## config.mk

```make
export PLATFORM = ihp-sg13g2
export DESIGN_NAME = video_timing_rx_flat
export DESIGN_NICKNAME = d
export VERILOG_FILES = /design/src/rtl/video_timing_rx_if.sv /design/src/rtl/video_timing_rx.sv /design/src/flat_wrapper.sv
export SDC_FILE = /design/constraint.sdc
export NUM_CORES = 1
export LEC_CHECK = 0
export ABC_CLOCK_PERIOD_IN_PS = 1400
export BUFFER_PORTS_ARGS = -buffer_cell sg13g2_buf_2
export CORE_MARGIN = 35
export CORE_UTILIZATION = 40
export CTS_CLUSTER_DIAMETER = 150
export DETAILED_ROUTE_END_ITERATION = 16
export HOLD_SLACK_MARGIN = 0.06
export PLACE_DENSITY = 0.65
export REMOVE_ABC_BUFFERS = 1
export SKIP_CTS_REPAIR_TIMING = 1
export SLEW_MARGIN = 30
export SYNTH_ARGS = -nofsm -noshare
export SYNTH_HDL_FRONTEND = slang
export SYNTH_SLANG_ARGS = --single-unit
```

## constraint.sdc

```tcl
create_clock -name px_clk -period 1.4 [get_ports px_clk]
set_input_delay 0.14 -clock px_clk [delete_from_list [all_inputs] [get_ports px_clk]]
set_output_delay 0.14 -clock px_clk [all_outputs]
set_load 0.01 [all_outputs]
```

## src/rtl/video_timing_rx_if.sv

```systemverilog
// Pixel stream entering the receiver and the coordinate-tagged pixel bus leaving it.
interface video_timing_rx_if #(
  parameter int CNT_W = 12
);
  logic             vsync_i;
  logic             hsync_i;
  logic             dval_i;
  logic [7:0]       rdata_i;
  logic [7:0]       gdata_i;
  logic [7:0]       bdata_i;
  logic             dval_o;
  logic             hsync_o;
  logic [7:0]       rdata_o;
  logic [7:0]       gdata_o;
  logic [7:0]       bdata_o;
  logic [CNT_W-1:0] x_o;
  logic [CNT_W-1:0] y_o;
  logic             sof_o;
  logic             eol_o;

  modport master (
    output vsync_i, hsync_i, dval_i, rdata_i, gdata_i, bdata_i,
    input  dval_o, hsync_o, rdata_o, gdata_o, bdata_o, x_o, y_o, sof_o, eol_o
  );

  modport slave (
    input  vsync_i, hsync_i, dval_i, rdata_i, gdata_i, bdata_i,
    output dval_o, hsync_o, rdata_o, gdata_o, bdata_o, x_o, y_o, sof_o, eol_o
  );
endinterface

```

## src/rtl/video_timing_rx.sv

```systemverilog
// Capture-side checker for a vsync/dval/RGB888 stream: tags pixels with x/y,
// measures active width/height and reports lock and format errors.
//
// state  | meaning
// SYNC   | after reset, wait for vsync low so a partial frame is never measured
// IDLE   | between frames, wait for vsync rising
// ACTIVE | frame in progress, pixels tagged and counted
// CHECK  | one cycle after vsync falls, frame results committed
module video_timing_rx #(
  parameter int EXP_HACT    = 640,
  parameter int EXP_VACT    = 480,
  parameter int LOCK_FRAMES = 2,
  parameter int CNT_W       = 12
) (
  input  logic             px_clk,
  input  logic             sys_rst_n,
  video_timing_rx_if.slave vid,
  output logic [CNT_W-1:0] meas_hact_o,
  output logic [CNT_W-1:0] meas_vact_o,
  output logic             hact_err_o,
  output logic             vact_err_o,
  output logic             lock_o,
  output logic [15:0]      frame_cnt_o
);
  localparam int               LCK_W   = $clog2(LOCK_FRAMES + 1);
  localparam logic [CNT_W-1:0] CNT_MAX = '1;
  localparam logic [CNT_W-1:0] CNT_ONE = CNT_W'(1);
  localparam logic [CNT_W-1:0] EXP_H   = CNT_W'(EXP_HACT);
  localparam logic [CNT_W-1:0] EXP_V   = CNT_W'(EXP_VACT);
  localparam logic [LCK_W-1:0] LOCK_N  = LCK_W'(LOCK_FRAMES);
  localparam logic [LCK_W-1:0] LCK_ONE = LCK_W'(1);

  typedef enum logic [1:0] {SYNC, IDLE, ACTIVE, CHECK} state_t;
  state_t state, state_n;

  logic             vs_q, vs_rise, vs_fall;
  logic             pix_in, eol, line_bad, v_bad, hact_bad, frame_good;
  logic             sof_pend, hact_acc;
  logic [CNT_W-1:0] x_cnt, line_cnt, line_len, v_final;
  logic [LCK_W-1:0] lock_cnt, lock_cnt_n;

  assign vs_rise   = vid.vsync_i & ~vs_q;
  assign vs_fall   = ~vid.vsync_i & vs_q;
  assign vid.eol_o = eol;

  always_ff @(posedge px_clk or negedge sys_rst_n) begin
    if (!sys_rst_n) state <= SYNC;
    else            state <= state_n;
  end

  always_comb begin
    state_n    = state;
    lock_cnt_n = '0;
    case (state)
      SYNC:    if (!vid.vsync_i) state_n = IDLE;
      IDLE:    if (vs_rise)      state_n = ACTIVE;
      ACTIVE:  if (vs_fall)      state_n = CHECK;
      CHECK:   state_n = IDLE;
      default: state_n = SYNC;
    endcase
    pix_in = (state == ACTIVE) && vid.dval_i;
    // The last pixel of a frame may still be on the bus during CHECK.
    eol      = vid.dval_o && (!vid.dval_i || (state != ACTIVE));
    line_len = (vid.x_o == CNT_MAX) ? CNT_MAX : vid.x_o + CNT_ONE;
    line_bad = (line_len == CNT_MAX) || (line_len != EXP_H);
    v_final  = (eol && (line_cnt != CNT_MAX)) ? line_cnt + CNT_ONE : line_cnt;
    v_bad    = (v_final == CNT_MAX) || (v_final != EXP_V);
    hact_bad = hact_acc || (eol && line_bad);
    frame_good = !hact_bad && !v_bad;
    if (frame_good) lock_cnt_n = (lock_cnt == LOCK_N) ? lock_cnt : lock_cnt + LCK_ONE;
  end

  always_ff @(posedge px_clk or negedge sys_rst_n) begin
    if (!sys_rst_n) begin
      vs_q        <= 1'b0;
      vid.dval_o  <= 1'b0;
      vid.hsync_o <= 1'b0;
      vid.rdata_o <= '0;
      vid.gdata_o <= '0;
      vid.bdata_o <= '0;
      vid.x_o     <= '0;
      vid.y_o     <= '0;
      vid.sof_o   <= 1'b0;
      sof_pend    <= 1'b0;
      x_cnt       <= '0;
      line_cnt    <= '0;
      hact_acc    <= 1'b0;
      meas_hact_o <= '0;
      meas_vact_o <= '0;
      hact_err_o  <= 1'b0;
      vact_err_o  <= 1'b0;
      lock_cnt    <= '0;
      lock_o      <= 1'b0;
      frame_cnt_o <= '0;
    end else begin
      vs_q        <= vid.vsync_i;
      vid.hsync_o <= vid.hsync_i;
      vid.dval_o  <= pix_in;
      vid.sof_o   <= pix_in & sof_pend;
      if (pix_in) begin
        vid.rdata_o <= vid.rdata_i;
        vid.gdata_o <= vid.gdata_i;
        vid.bdata_o <= vid.bdata_i;
        vid.x_o     <= x_cnt;
        vid.y_o     <= line_cnt;
        sof_pend    <= 1'b0;
        if (x_cnt != CNT_MAX) x_cnt <= x_cnt + CNT_ONE;
      end
      if (eol) begin
        meas_hact_o <= line_len;
        hact_acc    <= hact_acc | line_bad;
        line_cnt    <= v_final;
        x_cnt       <= '0;
      end
      if ((state == IDLE) && vs_rise) begin
        x_cnt    <= '0;
        line_cnt <= '0;
        hact_acc <= 1'b0;
        sof_pend <= 1'b1;
      end
      if (state == CHECK) begin
        meas_vact_o <= v_final;
        hact_err_o  <= hact_bad;
        vact_err_o  <= v_bad;
        frame_cnt_o <= frame_cnt_o + 16'd1;
        lock_cnt    <= lock_cnt_n;
        lock_o      <= (lock_cnt_n == LOCK_N);
      end
    end
  end
endmodule

```

## src/flat_wrapper.sv

```systemverilog
// flat-port wrapper written by rule: the top's interface ports become plain ports
module video_timing_rx_flat 
#(
  parameter int EXP_HACT    = 640,
  parameter int EXP_VACT    = 480,
  parameter int LOCK_FRAMES = 2,
  parameter int CNT_W       = 12
)
  (px_clk, sys_rst_n, meas_hact_o, meas_vact_o, hact_err_o, vact_err_o, lock_o, frame_cnt_o, vid_vsync_i, vid_hsync_i, vid_dval_i, vid_rdata_i, vid_gdata_i, vid_bdata_i, vid_dval_o, vid_hsync_o, vid_rdata_o, vid_gdata_o, vid_bdata_o, vid_x_o, vid_y_o, vid_sof_o, vid_eol_o);
  video_timing_rx_if #(.CNT_W(CNT_W)) vid_i ();
  input  logic px_clk;
  input  logic sys_rst_n;
  output logic [CNT_W-1:0] meas_hact_o;
  output logic [CNT_W-1:0] meas_vact_o;
  output logic hact_err_o;
  output logic vact_err_o;
  output logic lock_o;
  output logic [15:0] frame_cnt_o;
  input wire logic [$bits(vid_i.vsync_i)-1:0] vid_vsync_i;
  input wire logic [$bits(vid_i.hsync_i)-1:0] vid_hsync_i;
  input wire logic [$bits(vid_i.dval_i)-1:0] vid_dval_i;
  input wire logic [$bits(vid_i.rdata_i)-1:0] vid_rdata_i;
  input wire logic [$bits(vid_i.gdata_i)-1:0] vid_gdata_i;
  input wire logic [$bits(vid_i.bdata_i)-1:0] vid_bdata_i;
  output wire logic [$bits(vid_i.dval_o)-1:0] vid_dval_o;
  output wire logic [$bits(vid_i.hsync_o)-1:0] vid_hsync_o;
  output wire logic [$bits(vid_i.rdata_o)-1:0] vid_rdata_o;
  output wire logic [$bits(vid_i.gdata_o)-1:0] vid_gdata_o;
  output wire logic [$bits(vid_i.bdata_o)-1:0] vid_bdata_o;
  output wire logic [$bits(vid_i.x_o)-1:0] vid_x_o;
  output wire logic [$bits(vid_i.y_o)-1:0] vid_y_o;
  output wire logic [$bits(vid_i.sof_o)-1:0] vid_sof_o;
  output wire logic [$bits(vid_i.eol_o)-1:0] vid_eol_o;
  assign vid_i.vsync_i = vid_vsync_i;
  assign vid_i.hsync_i = vid_hsync_i;
  assign vid_i.dval_i = vid_dval_i;
  assign vid_i.rdata_i = vid_rdata_i;
  assign vid_i.gdata_i = vid_gdata_i;
  assign vid_i.bdata_i = vid_bdata_i;
  assign vid_dval_o = vid_i.dval_o;
  assign vid_hsync_o = vid_i.hsync_o;
  assign vid_rdata_o = vid_i.rdata_o;
  assign vid_gdata_o = vid_i.gdata_o;
  assign vid_bdata_o = vid_i.bdata_o;
  assign vid_x_o = vid_i.x_o;
  assign vid_y_o = vid_i.y_o;
  assign vid_sof_o = vid_i.sof_o;
  assign vid_eol_o = vid_i.eol_o;
  video_timing_rx #(.EXP_HACT(EXP_HACT), .EXP_VACT(EXP_VACT), .LOCK_FRAMES(LOCK_FRAMES), .CNT_W(CNT_W)) u_core (.px_clk(px_clk), .sys_rst_n(sys_rst_n), .vid(vid_i), .meas_hact_o(meas_hact_o), .meas_vact_o(meas_vact_o), .hact_err_o(hact_err_o), .vact_err_o(vact_err_o), .lock_o(lock_o), .frame_cnt_o(frame_cnt_o));
endmodule
```

# ---- Yosys cells after proc, flatten, opt, wreduce, memory -nomap -nowiden
# Index checks and enable logic that the tools add are counted.
dict set report word_totals {
  regBits 125
  inputBits 29
  output_inout_bits 95
}
dict set report op_classes {
  n_addsub 5
  eq_ne 16
  n_mux 18
  bitwise 6
  n_reduce_logical 20
}
# cell n
set op_table {}
lappend op_table {{$mux W12} 8}
lappend op_table {{$add A12 B1 Y12 const B} 3}
lappend op_table {{$eq A12 B12 Y1 const B} 3}
lappend op_table {{$ne A12 B12 Y1 const B} 2}
lappend op_table {{$add A16 B1 Y16 const B} 1}
lappend op_table {{$ne A12 B10 Y1 const B} 1}
lappend op_table {{$ne A12 B9 Y1 const B} 1}
lappend op_table {{$mux W2} 5}
lappend op_table {{$eq A2 B2 Y1 const B} 4}
lappend op_table {{$pmux W2 S4} 1}
lappend op_table {{$logic_and A1 B1 Y1} 6}
lappend op_table {{$reduce_bool A3 Y1} 2}
lappend op_table {{$logic_or A1 B1 Y1} 4}
lappend op_table {{$mux W1} 4}
lappend op_table {{$ne A2 B1 Y1 const B} 2}
lappend op_table {{$ne A2 B2 Y1 const B} 2}
lappend op_table {{$reduce_bool A2 Y1} 2}
lappend op_table {{$and A1 B1 Y1} 3}
lappend op_table {{$logic_not A1 Y1} 3}
lappend op_table {{$reduce_and A3 Y1} 1}
lappend op_table {{$add A2 B1 Y2 const B} 1}
lappend op_table {{$eq A2 B1 Y1 const B} 1}
lappend op_table {{$logic_not A2 Y1} 1}
lappend op_table {{$not A1 Y1} 2}
lappend op_table {{other kinds (2)} 2}

# ---- Longest topological paths before layout
# Gate-level depths: netlist of run 1.
dict set report depth {
  depth_word 11
  depth_mapped 11
}

# ---- Worst setup path after synthesis of run 1
# OpenSTA, ideal clock, no wires.
dict set report synth_path {
  path_kind {flip-flop to flip-flop}
  from {register, netlist name u_core.vid.x_o[0]}
  to {register u_core.lock_cnt[1]}
  setup_ns 0.128
  arrival_ns 1.411
  required_ns 1.272
  setup_slack_ns -0.139
  stages_incl_launch_ff 10
  path_buffers 2
  period_less_slack_ns 1.539
  cell_sequence {dfrbpq_1 -> and4_1 -> buf_8 -> nand4_1 -> buf_4 -> or4_1 -> a221oi_1 -> and4_1 -> o21ai_1 -> o21ai_1}
}
dict set report synth_between {
  elab_chain_cells 9
}
# element line_no
set synth_lines {}
lappend synth_lines {{$add A12 B1 Y12 or $eq A12 B12 Y1 (tied branches)} video_timing_rx.sv:64} ;# line_len = (vid.x_o == CNT_MAX) ? CNT_MAX : vid.x_o + CNT_ONE;
lappend synth_lines {{$mux W12 *} video_timing_rx.sv:64}
lappend synth_lines {{$eq A12 B12 Y1 or $ne A12 B10 Y1 (tied branches)} video_timing_rx.sv:65} ;# line_bad = (line_len == CNT_MAX) || (line_len != EXP_H);
lappend synth_lines {{$logic_or A1 B1 Y1 *} video_timing_rx.sv:65}
lappend synth_lines {{$logic_and A1 B1 Y1 *} video_timing_rx.sv:68} ;# hact_bad = hact_acc || (eol && line_bad);
lappend synth_lines {{$logic_or A1 B1 Y1 *} video_timing_rx.sv:68}
lappend synth_lines {{$logic_not A1 Y1 *} video_timing_rx.sv:69} ;# frame_good = !hact_bad && !v_bad;
lappend synth_lines {{$logic_and A1 B1 Y1 *} video_timing_rx.sv:69}
lappend synth_lines {{$mux W2 *} video_timing_rx.sv:70} ;# if (frame_good) lock_cnt_n = (lock_cnt == LOCK_N) ? lock_cnt : lock_cnt + LCK_ONE;
lappend synth_lines {{to (signal assigned)} video_timing_rx.sv:126} ;# lock_cnt <= lock_cnt_n;
lappend synth_lines {{to (decl)} video_timing_rx.sv:40} ;# logic [LCK_W-1:0] lock_cnt, lock_cnt_n;
# Every way passes the cells marked *; elsewhere a longest branch is shown, timed or not.
# A chain may end at the register's enable or synchronous reset.

# ---- Worst setup path after layout of run 1
dict set report layout_path {
  from {register u_core.state[0]}
  to {register u_core.vact_err_o}
}
dict set report layout_between {
  elab_chain_cells 7
}
# element line_no
set layout_lines {}
lappend layout_lines {{from (decl)} video_timing_rx.sv:34} ;# state_t state, state_n;
lappend layout_lines {{from (signal assigned)} video_timing_rx.sv:48} ;# else state <= state_n;
lappend layout_lines {{$ne A2 B2 Y1} video_timing_rx.sv:63} ;# eol = vid.dval_o && (!vid.dval_i || (state != ACTIVE));
lappend layout_lines {{$logic_or A1 B1 Y1} video_timing_rx.sv:63}
lappend layout_lines {{$logic_and A1 B1 Y1} video_timing_rx.sv:63}
lappend layout_lines {{$logic_and A1 B1 Y1} video_timing_rx.sv:66} ;# v_final = (eol && (line_cnt != CNT_MAX)) ? line_cnt + CNT_ONE : line_cnt;
lappend layout_lines {{$mux W12} video_timing_rx.sv:66}
lappend layout_lines {{$eq A12 B12 Y1 or $ne A12 B9 Y1 (tied branches)} video_timing_rx.sv:67} ;# v_bad = (v_final == CNT_MAX) || (v_final != EXP_V);
lappend layout_lines {{$logic_or A1 B1 Y1} video_timing_rx.sv:67}
lappend layout_lines {{to (signal assigned)} video_timing_rx.sv:124} ;# vact_err_o <= v_bad;
lappend layout_lines {{to (decl)} video_timing_rx.sv:21} ;# output logic vact_err_o,
# Parallel ways exist; a longest one is shown, timed or not.

==> results of run 1 <==
power by group:
part           internal (W)  switching, W
Clock               0.00339       0.00134
Combinational      0.000740      0.000740
Sequential          0.00574      0.000249
Total               0.00987       0.00233
worst max-delay path, delay by kind of cell (launching register included):
kind	cells	cell delay, ns
flops	1	0.18
simple gates	5	0.59
buf+inv	3	0.29
mux	2	0.28
registers in the layout, indices dropped and copies added, names as in the netlist:
register and count:
u_core.vid.rdata_o 8, u_core.line_cnt 12, u_core.vid.gdata_o 8, u_core.vid.y_o 12, u_core.meas_hact_o 12, u_core.x_cnt 12
u_core.meas_vact_o 12, u_core.frame_cnt_o 16, u_core.vs_q 1, u_core.hact_err_o 1, u_core.hact_acc 1, u_core.vid.hsync_o 1
u_core.vact_err_o 1, u_core.lock_cnt 2, u_core.vid.sof_o 1, u_core.vid.dval_o 1, u_core.vid.x_o 12, u_core.vid.bdata_o 8
u_core.sof_pend 1, u_core.state 2
per-layer routing:
metal | up-vias | routed length, um | GRT usage, %
Metal1 | 2224 | - | -
Metal2 | 2033 | 12500 | 14.0
Metal3 | 55 | 10200 | 9.21
Metal4 | 2 | 416 | 0
Metal5 | - | 2 | 0
logic make-up after synthesis:
group                     share of synthesized area (%)
and+or+nand+nor                                    13.2
buffers and inverters                              5.38
xor gates and xnor gates                           5.98
DFF                                                61.0
muxes                                              9.72
AOI/OAI and AO/OA                                  4.72
stage by stage:
stage	hold WS, ns	setup slack (ns)	instance area, um2
finish	0.135	-0.0780	13400
global route	0.133	-0.148	13400
CTS	-0.165	-0.0643	12900
detailed placement	0.234	-0.0709	11400
global placement	0.234	0.00474	11400
floorplan	0.172	-1.89	9570
cells in the final DEF, fill, tap and decap left out:
cell / count
buf_2: 132
dfrbpq_1: 120
buf_1: 86
mux2_1: 50
nand2_1: 38
nor2_1: 36
buf_8: 34
inv_1: 30
o21ai_1: 27
dlygate4sd3_1: 26
xnor2_1: 23
xor2_1: 18
buf_16: 16
nand4_1: 14
nand3_1: 13
a22oi_1: 10
and2_1: 10
nor3_1: 9
and4_1: 7
a21oi_1: 7
dfrbpq_2: 4
a21o_1: 3
nand2b_1: 3
mux2_2: 3
nor2b_1: 3
buf_4: 3
nand3b_1: 2
nor4_2: 2
or2_1: 2
nand2_2: 1
inv_4: 1
and4_2: 1
or4_1: 1
a221oi_1: 1
nor2_2: 1
nor3_2: 1
or3_1: 1
nor4_1: 1
worst max path at each step:
stage	to
floorplan	u_core.vact_err_o
global placement	u_core.lock_cnt[0]
detailed placement	u_core.lock_cnt[0]
CTS	u_core.vact_err_o
global route	u_core.vact_err_o
finish	u_core.vact_err_o
area by class of cell:
cell class,instances,area [um2]
fillers,1227,10400
inverters,27,152
repair buffers,248,2310
clock inverters,4,21.8
multi-input cells,288,3350
clock buffers,49,1500
flip-flops and latches,124,6080
==> summary.md, run 1 <==
| Metric | Value |
|---|---|
| P_leak | `758 nW` |
| Fin cells | `740` |
| Initial Util | `41.8%` |
| Tmin final | `1.48 ns` |
| R2R Setup Slk | `-0.08 ns` |
| Area of the core | `0.0238 mm2` |
| Max-fanout violation count | `1` |
| H-tree depth | `5` |
| Final-report hold violation count | `0` |
| Critical path startpoint | `u_core.state[0]` |
| Smallest setup slack after layout | `-0.0780 ns` |
| Setup CP Type | `flip-flop to flip-flop` |
| Via count | `4314` |
| Vias/cell | `5.83` |
| CP startpoint kind | `flip-flop` |
| Port bufs | `123` |
| Worst-case reg-to-reg path depth | `10` |
| Sum Neg Setup Slack | `-0.164 ns` |
| #FFs+latches synth | `124` |
| Grt total ovfl | `0` |
| CP max stage delay | `0.18 ns` |
| Share of layout cells above drive strength 1 | `26.9%` |
| Critical Path End Type | `flip-flop` |
| Crit Path Max Fanout | `5` |
| Rel. slew slack | `89.4%` |
| Count leader, synth | `dfrbpq_1` |
| WL per Instance | `31.3 um` |
| CTS sink cnt | `124` |
| Pwr Density | `909 mW/mm2` |
| Initial antenna violation count | `0` |
| Synth top area cells | `dfrbpq_1 (61%), mux2_1 (9.1%), xnor2_1 (3.4%), nand2_1 (2.8%), nor2_1 (2.7%)` |
| Period utilization | `106%` |
| Finish-stage setup viols | `3` |
| Tot Pwr | `0.0122 W` |
| Tapcell Cnt | `0` |
| Post-Syn Area | `0.00995 mm2` |
| Ys Warns | `1` |
| Max Cap Viol | `0` |
| Drt first-iter violations | `198` |
| Slew @ Worst Pin | `0.265 ns` |
| Fin. max-slew vios | `0` |
| Outcome | `complete, but fails checks` |
| NumNets Final | `767` |
| Sequential area share after synthesis | `61.0%` |
| CTS clk-pin slew, worst paths | `0.02 ns` |
| Failing checks | `fanout limit, setup timing` |
| Yosys top cell by area | `dfrbpq_1` |
| Placed insts | `651` |
| Worst R2R End | `u_core.vact_err_o` |
| Largest net degree at the start of global routing | `17` |
| Clock insertion delay at the later pin of the skew report | `0.37 ns` |
| Die W | `228 um` |
| Hold crit path type | `input pin to async pin` |
| Achievable Freq | `677 MHz` |
| Predominant post-synthesis flop cell | `dfrbpq_1` |
| Synth cell count leaders | `dfrbpq_1 (124), mux2_1 (50), nand2_1 (38), nor2_1 (37), o21ai_1 (27)` |
| Total Wirelength | `23200 um` |
| Required @ worst endpoint | `1.65 ns` |
| Cells along the critical path | `nand3b_1 -> buf_4 -> buf_8 -> nand4_1 -> buf_1 -> mux2_1 -> nand2_1 -> nor4_2 -> nand4_1 -> mux2_1` |
| Worst Skew | `0.00706 ns` |
| DR pass1 iterations | `4` |
| First-pass GRT wire length | `33000 um` |
| Peak supply drop | `14900 uV` |
| Fin util | `56.4%` |
| CTS Buf Count | `49` |
| Unrepaired setup endpoints after global routing | `true` |
| Diode count | `0` |
| Yosys top cell area share | `61.0%` |
| IO Pins | `124` |
| FF-to-FF Start | `u_core.state[0]` |
| Clock buffer depth | `3` |
| CTS root buf | `buf_8` |
| Die ar. | `0.0519 mm2` |
| CTS tree | `built` |
| Num rows | `40` |
| Vias in the first global route | `4473` |
| HPWL Detailed | `17500 um` |
| Post-synthesis instance total | `467` |
| Netlist cell types | `34` |
| CP arrival | `1.72 ns` |
| Synthesized area per cell | `21.3 um2` |
| GPL Wtd Cong | `0.560` |
| Die Span Y | `228 um` |
| Slowest CP cell | `dfrbpq_2` |
| Area delta synth->final | `34.8%` |
| Number of routed nets with antenna violations | `0` |
| DRC | `0` |
| GR Util All Layers | `5.67%` |
Note: power is estimated with default switching activity, not from simulation.
==> run 2, diff against run 1 <==
ABC_AREA = 1   (was not set)
==> run 2 against run 1 <==
The run still ends with fanout limit, setup timing unresolved. Critical path depth rose by 4. Non-clock buffer count fell by 5. First-iteration DRC count fell by 21%. Clock skew barely moved. Register-to-register slack improved by 0.04 ns. Die area fell by 2.5%. Fmax rose by 2.8%. Worst hold slack got worse by 0.0057 ns.
==> summary.md, run 2 <==
| Metric | Value |
|---|---|
| Post-synthesis compound-gate area fraction | `6.29% (+1.6 points)` |
| Largest net degree at the start of global routing | `17 (unchanged)` |
| Leading cell types in the layout, fill and taps excluded | `buf_2 (134), dfrbpq_1 (122), buf_1 (78)` |
| Yosys top cell by area | `dfrbpq_1` |
| P_leak | `733 nW (-3.3%)` |
| Port bufs | `123 (unchanged)` |
| Achievable Freq | `695 MHz (+2.8%)` |
| IO Pins | `124 (unchanged)` |
| Drt first-iter violations | `156 (-21%)` |
| Fin area | `0.0134 mm2 (-0.12%)` |
| Num rows | `40 (unchanged)` |
| DRC | `0 (unchanged)` |
| Finish-stage setup viols | `5 (+2)` |
| CP arrival | `1.69 ns (-0.03 ns)` |
| Required @ worst endpoint | `1.65 ns (about the same)` |
| Unrepaired setup endpoints after global routing | `true` |
| Yosys top cell area share | `63.3% (+2.2 points)` |
| Smallest setup slack after layout | `-0.0379 ns (+0.0400 ns)` |
| Max-fanout violation count | `1 (unchanged)` |
| #FFs+latches synth | `124 (unchanged)` |
| Clock insertion delay at the later pin of the skew report | `0.37 ns (about the same)` |
| Post-synthesis instance total | `503 (+7.7%)` |
| GR Util All Layers | `5.50% (-0.17 points)` |
| Initial Util | `41.1% (-0.73 points)` |
| Netlist cell types | `26 (-24%)` |
| HPWL Detailed | `16600 um (-4.7%)` |
| Worst Skew | `0.00719 ns (+0.000124 ns)` |
| Die Span Y | `225 um (-1.2%)` |
| Vias/cell | `5.57 (-4.4%)` |
| Synthesized area per cell | `19.1 um2 (-10%)` |
| NumNets Final | `810 (+5.6%)` |
| CTS sink cnt | `124 (unchanged)` |
| Synth cell count leaders | `dfrbpq_1 (124), nor2_1 (61), inv_1 (58), nand2_1 (51), a21oi_1 (36)` |
| Period utilization | `103% (-2.9 points)` |
| Max FFs per register | `16 (unchanged)` |
| Placed insts | `691 (+6.1%)` |
| First-pass GRT wire length | `31400 um (-4.8%)` |
| Simple-Gate Fraction of Synth Area | `16.4% (+3.2 points)` |
| Biggest register | `u_core.frame_cnt_o` |
| Peak supply drop | `19000 uV (+28%)` |
| Critical Path End Type | `flip-flop` |
| Via count | `4363 (+1.1%)` |
| DR pass1 iterations | `4 (unchanged)` |
| Clock buffer depth | `3 (unchanged)` |
| CP startpoint kind | `flip-flop` |
| Count leader, synth | `dfrbpq_1` |
| Tapcell Cnt | `0 (unchanged)` |
| CTS root buf | `buf_8` |
| CTS clk-pin slew, worst paths | `0.02 ns (about the same)` |
| GPL Wtd Cong | `0.584 (+4.3%)` |
| Die W | `225 um (-1.2%)` |
| CTS tree | `built` |
| Tmin final | `1.44 ns (-0.0400 ns)` |
| Outcome | `complete, but fails checks` |
| Initial antenna violation count | `0 (unchanged)` |
| Pre-CTS setup slack | `-0.0344 ns (+0.0365 ns)` |
| Grt total ovfl | `0 (unchanged)` |
| Share of layout cells above drive strength 1 | `29.6% (+2.7 points)` |
| Rel. slew slack | `90.4% (+1.0 points)` |
| Tot Pwr | `0.0136 W (+12%)` |
| Diode count | `0 (unchanged)` |
| Failing checks | `fanout limit, setup timing` |
| Synth top area cells | `dfrbpq_1 (63%), mux2_1 (5.7%), nor2_1 (4.6%), nand2_1 (3.9%), a21oi_1 (3.4%)` |
| WL per Instance | `28.3 um (-9.5%)` |
| Sequential area share after synthesis | `63.3% (+2.2 points)` |
| Slew @ Worst Pin | `0.240 ns (-0.0251 ns)` |
| Predominant post-synthesis flop cell | `dfrbpq_1` |
| Mux cell area share after synthesis | `5.67% (-4.0 points)` |
| Final-report hold violation count | `0 (unchanged)` |
| Ys Warns | `1 (unchanged)` |
| Post-Syn Area | `0.00960 mm2 (-3.6%)` |
| Vias in the first global route | `4467 (-0.13%)` |
| CTS Buf Count | `49 (unchanged)` |
| Hold crit path type | `input pin to async pin` |
| Die ar. | `0.0506 mm2 (-2.5%)` |
| Area delta synth->final | `39.6%` |
| Fin cells | `783 (+5.8%)` |
| Area of the core | `0.0234 mm2 (-1.8%)` |
| Area after DPL | `0.0112 mm2 (-1.4%)` |
| Number of routed nets with antenna violations | `0 (unchanged)` |
| Commonest non-fill, non-tap cell in the layout | `buf_2` |
| Fin. max-slew vios | `0 (unchanged)` |
| Pwr Density | `1020 mW/mm2 (+12%)` |
| Max Cap Viol | `0 (unchanged)` |
| Fin util | `57.4% (+0.98 points)` |
| Crit Path Max Fanout | `8 (+3)` |
| H-tree depth | `5 (unchanged)` |
| Setup CP Type | `flip-flop to flip-flop` |
| Total Wirelength | `22200 um (-4.2%)` |
| Post-synthesis xor/xnor area fraction | `3.63% (-2.4 points)` |
| Main combinational cell family by area after synthesis | `simple AND/OR/NAND/NOR gates` |
[run 2: cell count changes after synthesis, sizes merged, moves of 8 or more]
cell   previous run  this run
nand3            13        21
mux2             53        30
and2             10         0
nor2             37        65
and4              8         0
xor2             18         4
a21oi             7        38
nand2            39        59
buf              28        16
nor2b             3        11
inv              27        59
o21ai            27        15
[run 2: path summary, 6_finish.rpt]
kind	startpoint	end	slack, ns	depth (start not counted)
max in group asynchronous	sys_rst_n	u_core.x_cnt[10]	0.84	3
min in group px_clk	vid_dval_i	u_core.vid.y_o[10]	0.19	5
worst max-delay path	u_core.state[0]	u_core.lock_cnt[0]	-0.04	14
worst min register to register	u_core.frame_cnt_o[15]	u_core.frame_cnt_o[15]	0.27	1
worst min-delay path	sys_rst_n	u_core.frame_cnt_o[11]	0.13	2
worst max register to register	u_core.state[0]	u_core.lock_cnt[0]	-0.04	14
[run 2: per-layer routing]
layer	vias to the layer above	track usage (%)	wire length (um)
Metal5	-	0	0
Metal4	0	0	433
Metal3	54	9.01	9580
Metal2	1994	13.4	12200
Metal1	2315	-	-
[run 2: area by class of cell]
class | count | area [um2]
fill | 1200 | 9960
sequential | 124 | 6080
multi-input combinational | 304 | 3160
timing repair buffer | 243 | 2320
clock buffer | 49 | 1500
inverter | 59 | 323
clock inverter | 4 | 21.8
[run 2: power breakdown]
part / switching [W] / internal [W] / total [W]
clock: 0.00132 / 0.00339 / 0.00471
sequential: 0.000399 / 0.00625 / 0.00665
combinational: 0.00116 / 0.00110 / 0.00226
total: 0.00288 / 0.0107 / 0.0136
[run 2: kinds of logic after synthesis]
kind of cell,Yosys count
AO/OA/AOI/OAI,63
XOR/XNOR,24
buffers and inverters,75
flip-flops,124
multiplexers,30
AND/OR/NAND/NOR,187
[run 2: metrics by stage]
step | hold WS [ns] | TNS [ns]
after detailed placement | 0.239 | -0.281
after floorplan | 0.172 | -137.74
after CTS | -0.155 | -0.363
final | 0.129 | -0.154
after global routing | 0.127 | -1.23
after global placement | 0.234 | 0
[run 2: critical path: stages, from the launching register on]
cell	delay, ns
dfrbpq_2	0.20
inv_2	0.04
nand2_2	0.04
nor2b_2	0.04
nor2b_2	0.13
nand3_1	0.18
nor3_2	0.14
buf_1	0.10
nand2_2	0.05
nand2_2	0.04
nor2b_2	0.10
nand2_2	0.09
nor2b_1	0.07
nand2_1	0.06
nand2_1	0.03
==> run 3, diff against run 2 <==
BUFFER_PORTS_ARGS = not set   (was -buffer_cell sg13g2_buf_2)
CORE_UTILIZATION = 28   (was 40)
DONT_BUFFER_PORTS = 1   (was not set)
PLACE_DENSITY = not set   (was 0.65)
==> run 3 against run 2 <==
The flow finishes with violations (fanout limit). Global-route usage decreased by 1.3 points. Die area rose by 29%. Fmax grew 2.8%. Cell count decreased by 16%. Sequential share of layout area rose by 4.1 points. Critical path type unchanged. Largest cell class unchanged. Largest power group unchanged.
==> summary.md, run 3 (synthesis results as in run 2) <==
| Metric | Value |
|---|---|
| CTS tree | `built` |
| Hold Slack | `0.159 ns (+0.0291 ns)` |
| Final-report hold violation count | `0 (unchanged)` |
| Via count | `3785 (-13%)` |
| Num rows | `48 (+20%)` |
| Worst R2R End | `u_core.lock_cnt[0]` |
| Die Span Y | `255 um (+13%)` |
| Pwr Density | `1060 mW/mm2 (+4.0%)` |
| Failing checks | `fanout limit` |
| CP arrival | `1.64 ns (-0.05 ns)` |
| Slew @ Worst Pin | `0.636 ns (+0.396 ns)` |
| Initial antenna violation count | `0 (unchanged)` |
| Worst-case reg-to-reg path depth | `13 (-1)` |
| WL per Instance | `33.6 um (+18%)` |
| Largest net degree at the start of global routing | `125 (+108)` |
| CTS clk-pin slew, worst paths | `0.02 ns (about the same)` |
| Period utilization | `100% (-2.8 points)` |
| Fin. max-slew vios | `0 (unchanged)` |
| Die W | `255 um (+13%)` |
| CTS root buf | `buf_8` |
| Finish-stage setup viols | `0 (-5)` |
| Outcome | `complete, but fails checks` |
| Share of layout cells above drive strength 1 | `14.7% (-15 points)` |
| Crit Path Max Fanout | `7 (-1)` |
| NumNets Final | `685 (-15%)` |
| Area of the core | `0.0335 mm2 (+43%)` |
| Hold path start | `vid_dval_i` |
| Max-fanout violation count | `4 (+3)` |
| Setup CP Type | `flip-flop to flip-flop` |
| Fin util | `36.7% (-21 points)` |
| Worst Skew | `0.00652 ns (-0.000665 ns)` |
| R2R Setup Slk | `0.0006 ns (+0.04 ns)` |
| GR Util All Layers | `4.18% (-1.3 points)` |
| First-pass GRT wire length | `29600 um (-5.6%)` |
| Clock buffer depth | `3 (unchanged)` |
| Required @ worst endpoint | `1.64 ns (about the same)` |
| CTS Buf Count | `49 (unchanged)` |
| Total Wirelength | `22100 um (-0.46%)` |
| Port bufs | `0 (-100%)` |
| Initial Util | `28.6% (-12 points)` |
| Grt total ovfl | `0 (unchanged)` |
| Vias in the first global route | `3818 (-15%)` |
| Vias/cell | `5.75 (+3.2%)` |
| Diode count | `0 (unchanged)` |
| FF-to-FF Start | `u_core.state[0]` |
| Area of the multi-input gates | `0.00313 mm2 (-0.92%)` |
| Area delta synth->final | `28.2%` |
| Max Cap Viol | `0 (unchanged)` |
| P_leak | `1420 nW (+94%)` |
| Peak supply drop | `16600 uV (-12%)` |
| Clock insertion delay at the later pin of the skew report | `0.37 ns (about the same)` |
| Achievable Freq | `715 MHz (+2.8%)` |
| Unrepaired setup endpoints after global routing | `true` |
| Die ar. | `0.0651 mm2 (+29%)` |
| GPL Wtd Cong | `0.555 (-4.9%)` |
| DR pass1 iterations | `4 (unchanged)` |
| HPWL Detailed | `15900 um (-4.5%)` |
| Critical Path End Type | `flip-flop` |
| Fillers | `2064 (+72%)` |
| Number of routed nets with antenna violations | `0 (unchanged)` |
| Hold path depth | `3` |
| Max FFs per register | `16 (unchanged)` |
| Commonest non-fill, non-tap cell in the layout | `dfrbpq_1` |
| CTS sink cnt | `124 (unchanged)` |
| H-tree depth | `5 (unchanged)` |
| Tmin final | `1.40 ns (-0.0385 ns)` |
| Rel. slew slack | `74.6% (-16 points)` |
| Leading cell types in the layout, fill and taps excluded | `dfrbpq_1 (122), buf_1 (80), inv_1 (62)` |
| CP startpoint kind | `flip-flop` |
| WHS Endpoint | `u_core.vid.y_o[2]` |
| Biggest register | `u_core.frame_cnt_o` |
| Hold crit path type | `input pin to flip-flop` |
| IO Pins | `124 (unchanged)` |
| DRC | `0 (unchanged)` |
| Sequential Area | `0.00608 mm2 (unchanged)` |
| Drt first-iter violations | `158 (+1.3%)` |
| Tapcell Cnt | `0 (unchanged)` |
## run 3: per-stage QoR
stage | total power, W | setup slack [ns] | TNS, ns | std cells | cell area, um2
after floorplan | 0.00755 | -2.08 | -137.74 | 487 | 9470
after global placement | 0.00825 | 0.000539 | 0 | 556 | 10000
after detailed placement | 0.00827 | -0.0503 | -0.161 | 556 | 10000
after CTS | 0.0130 | -0.0564 | -0.142 | 609 | 11500
after global routing | 0.0136 | -0.132 | -0.977 | 658 | 12300
final | 0.0130 | 0.000630 | 0 | 658 | 12300
## run 3: report_power, final
group          internal (W)  switching [W]  total, W
Combinational      0.000609       0.000636   0.00125
Clock               0.00339        0.00135   0.00474
Sequential          0.00626       0.000760   0.00702
Total                0.0103        0.00274    0.0130
## run 3: critical path: stages, from the launching register on
cell,delay [ns]
dfrbpq_2,0.20
inv_2,0.04
nand2_2,0.04
nor2b_2,0.04
nor2b_2,0.12
nand3_1,0.17
nor3_2,0.22
nand2_2,0.09
nand2_2,0.04
nor2b_2,0.10
nand2_2,0.07
nor2b_1,0.06
nand2_1,0.05
nand2_1,0.03
## run 3: worst max path at each step
| stage | cells past startpoint | endpoint | from | slack (ns) |
|---|---|---|---|---|
| 2_1_floorplan | 15 | u_core.lock_cnt[1] | u_core.state[0] | -2.08 |
| 3_3_place_gp | 14 | u_core.lock_cnt[0] | u_core.state[0] | 0.0005 |
| 3_5_place_dp | 14 | u_core.lock_cnt[0] | u_core.state[0] | -0.05 |
| 4_1_cts | 14 | u_core.lock_cnt[0] | u_core.state[0] | -0.06 |
| 5_1_grt | 14 | u_core.lock_cnt[0] | u_core.line_cnt[8] | -0.13 |
| 6_report | 13 | u_core.lock_cnt[0] | u_core.state[0] | 0.0006 |
## run 3: routing by layer
metal	global-route usage (%)	vias to the layer above	share of wire [%]	wire length (um)
Metal3	7.44	24	47	10400
Metal1	-	2046	-	-
Metal5	0	-	0	0
Metal2	9.44	1715	52	11500
Metal4	0	0	1.0	220
## run 3: area by class of cell
type                    count  area share (%)
clock buffers              49            12.2
flip-flops and latches    124            49.4
inverters                  59            2.62
repair buffers            118            10.1
clock inverters             4           0.177
multi-input cells         304            25.5
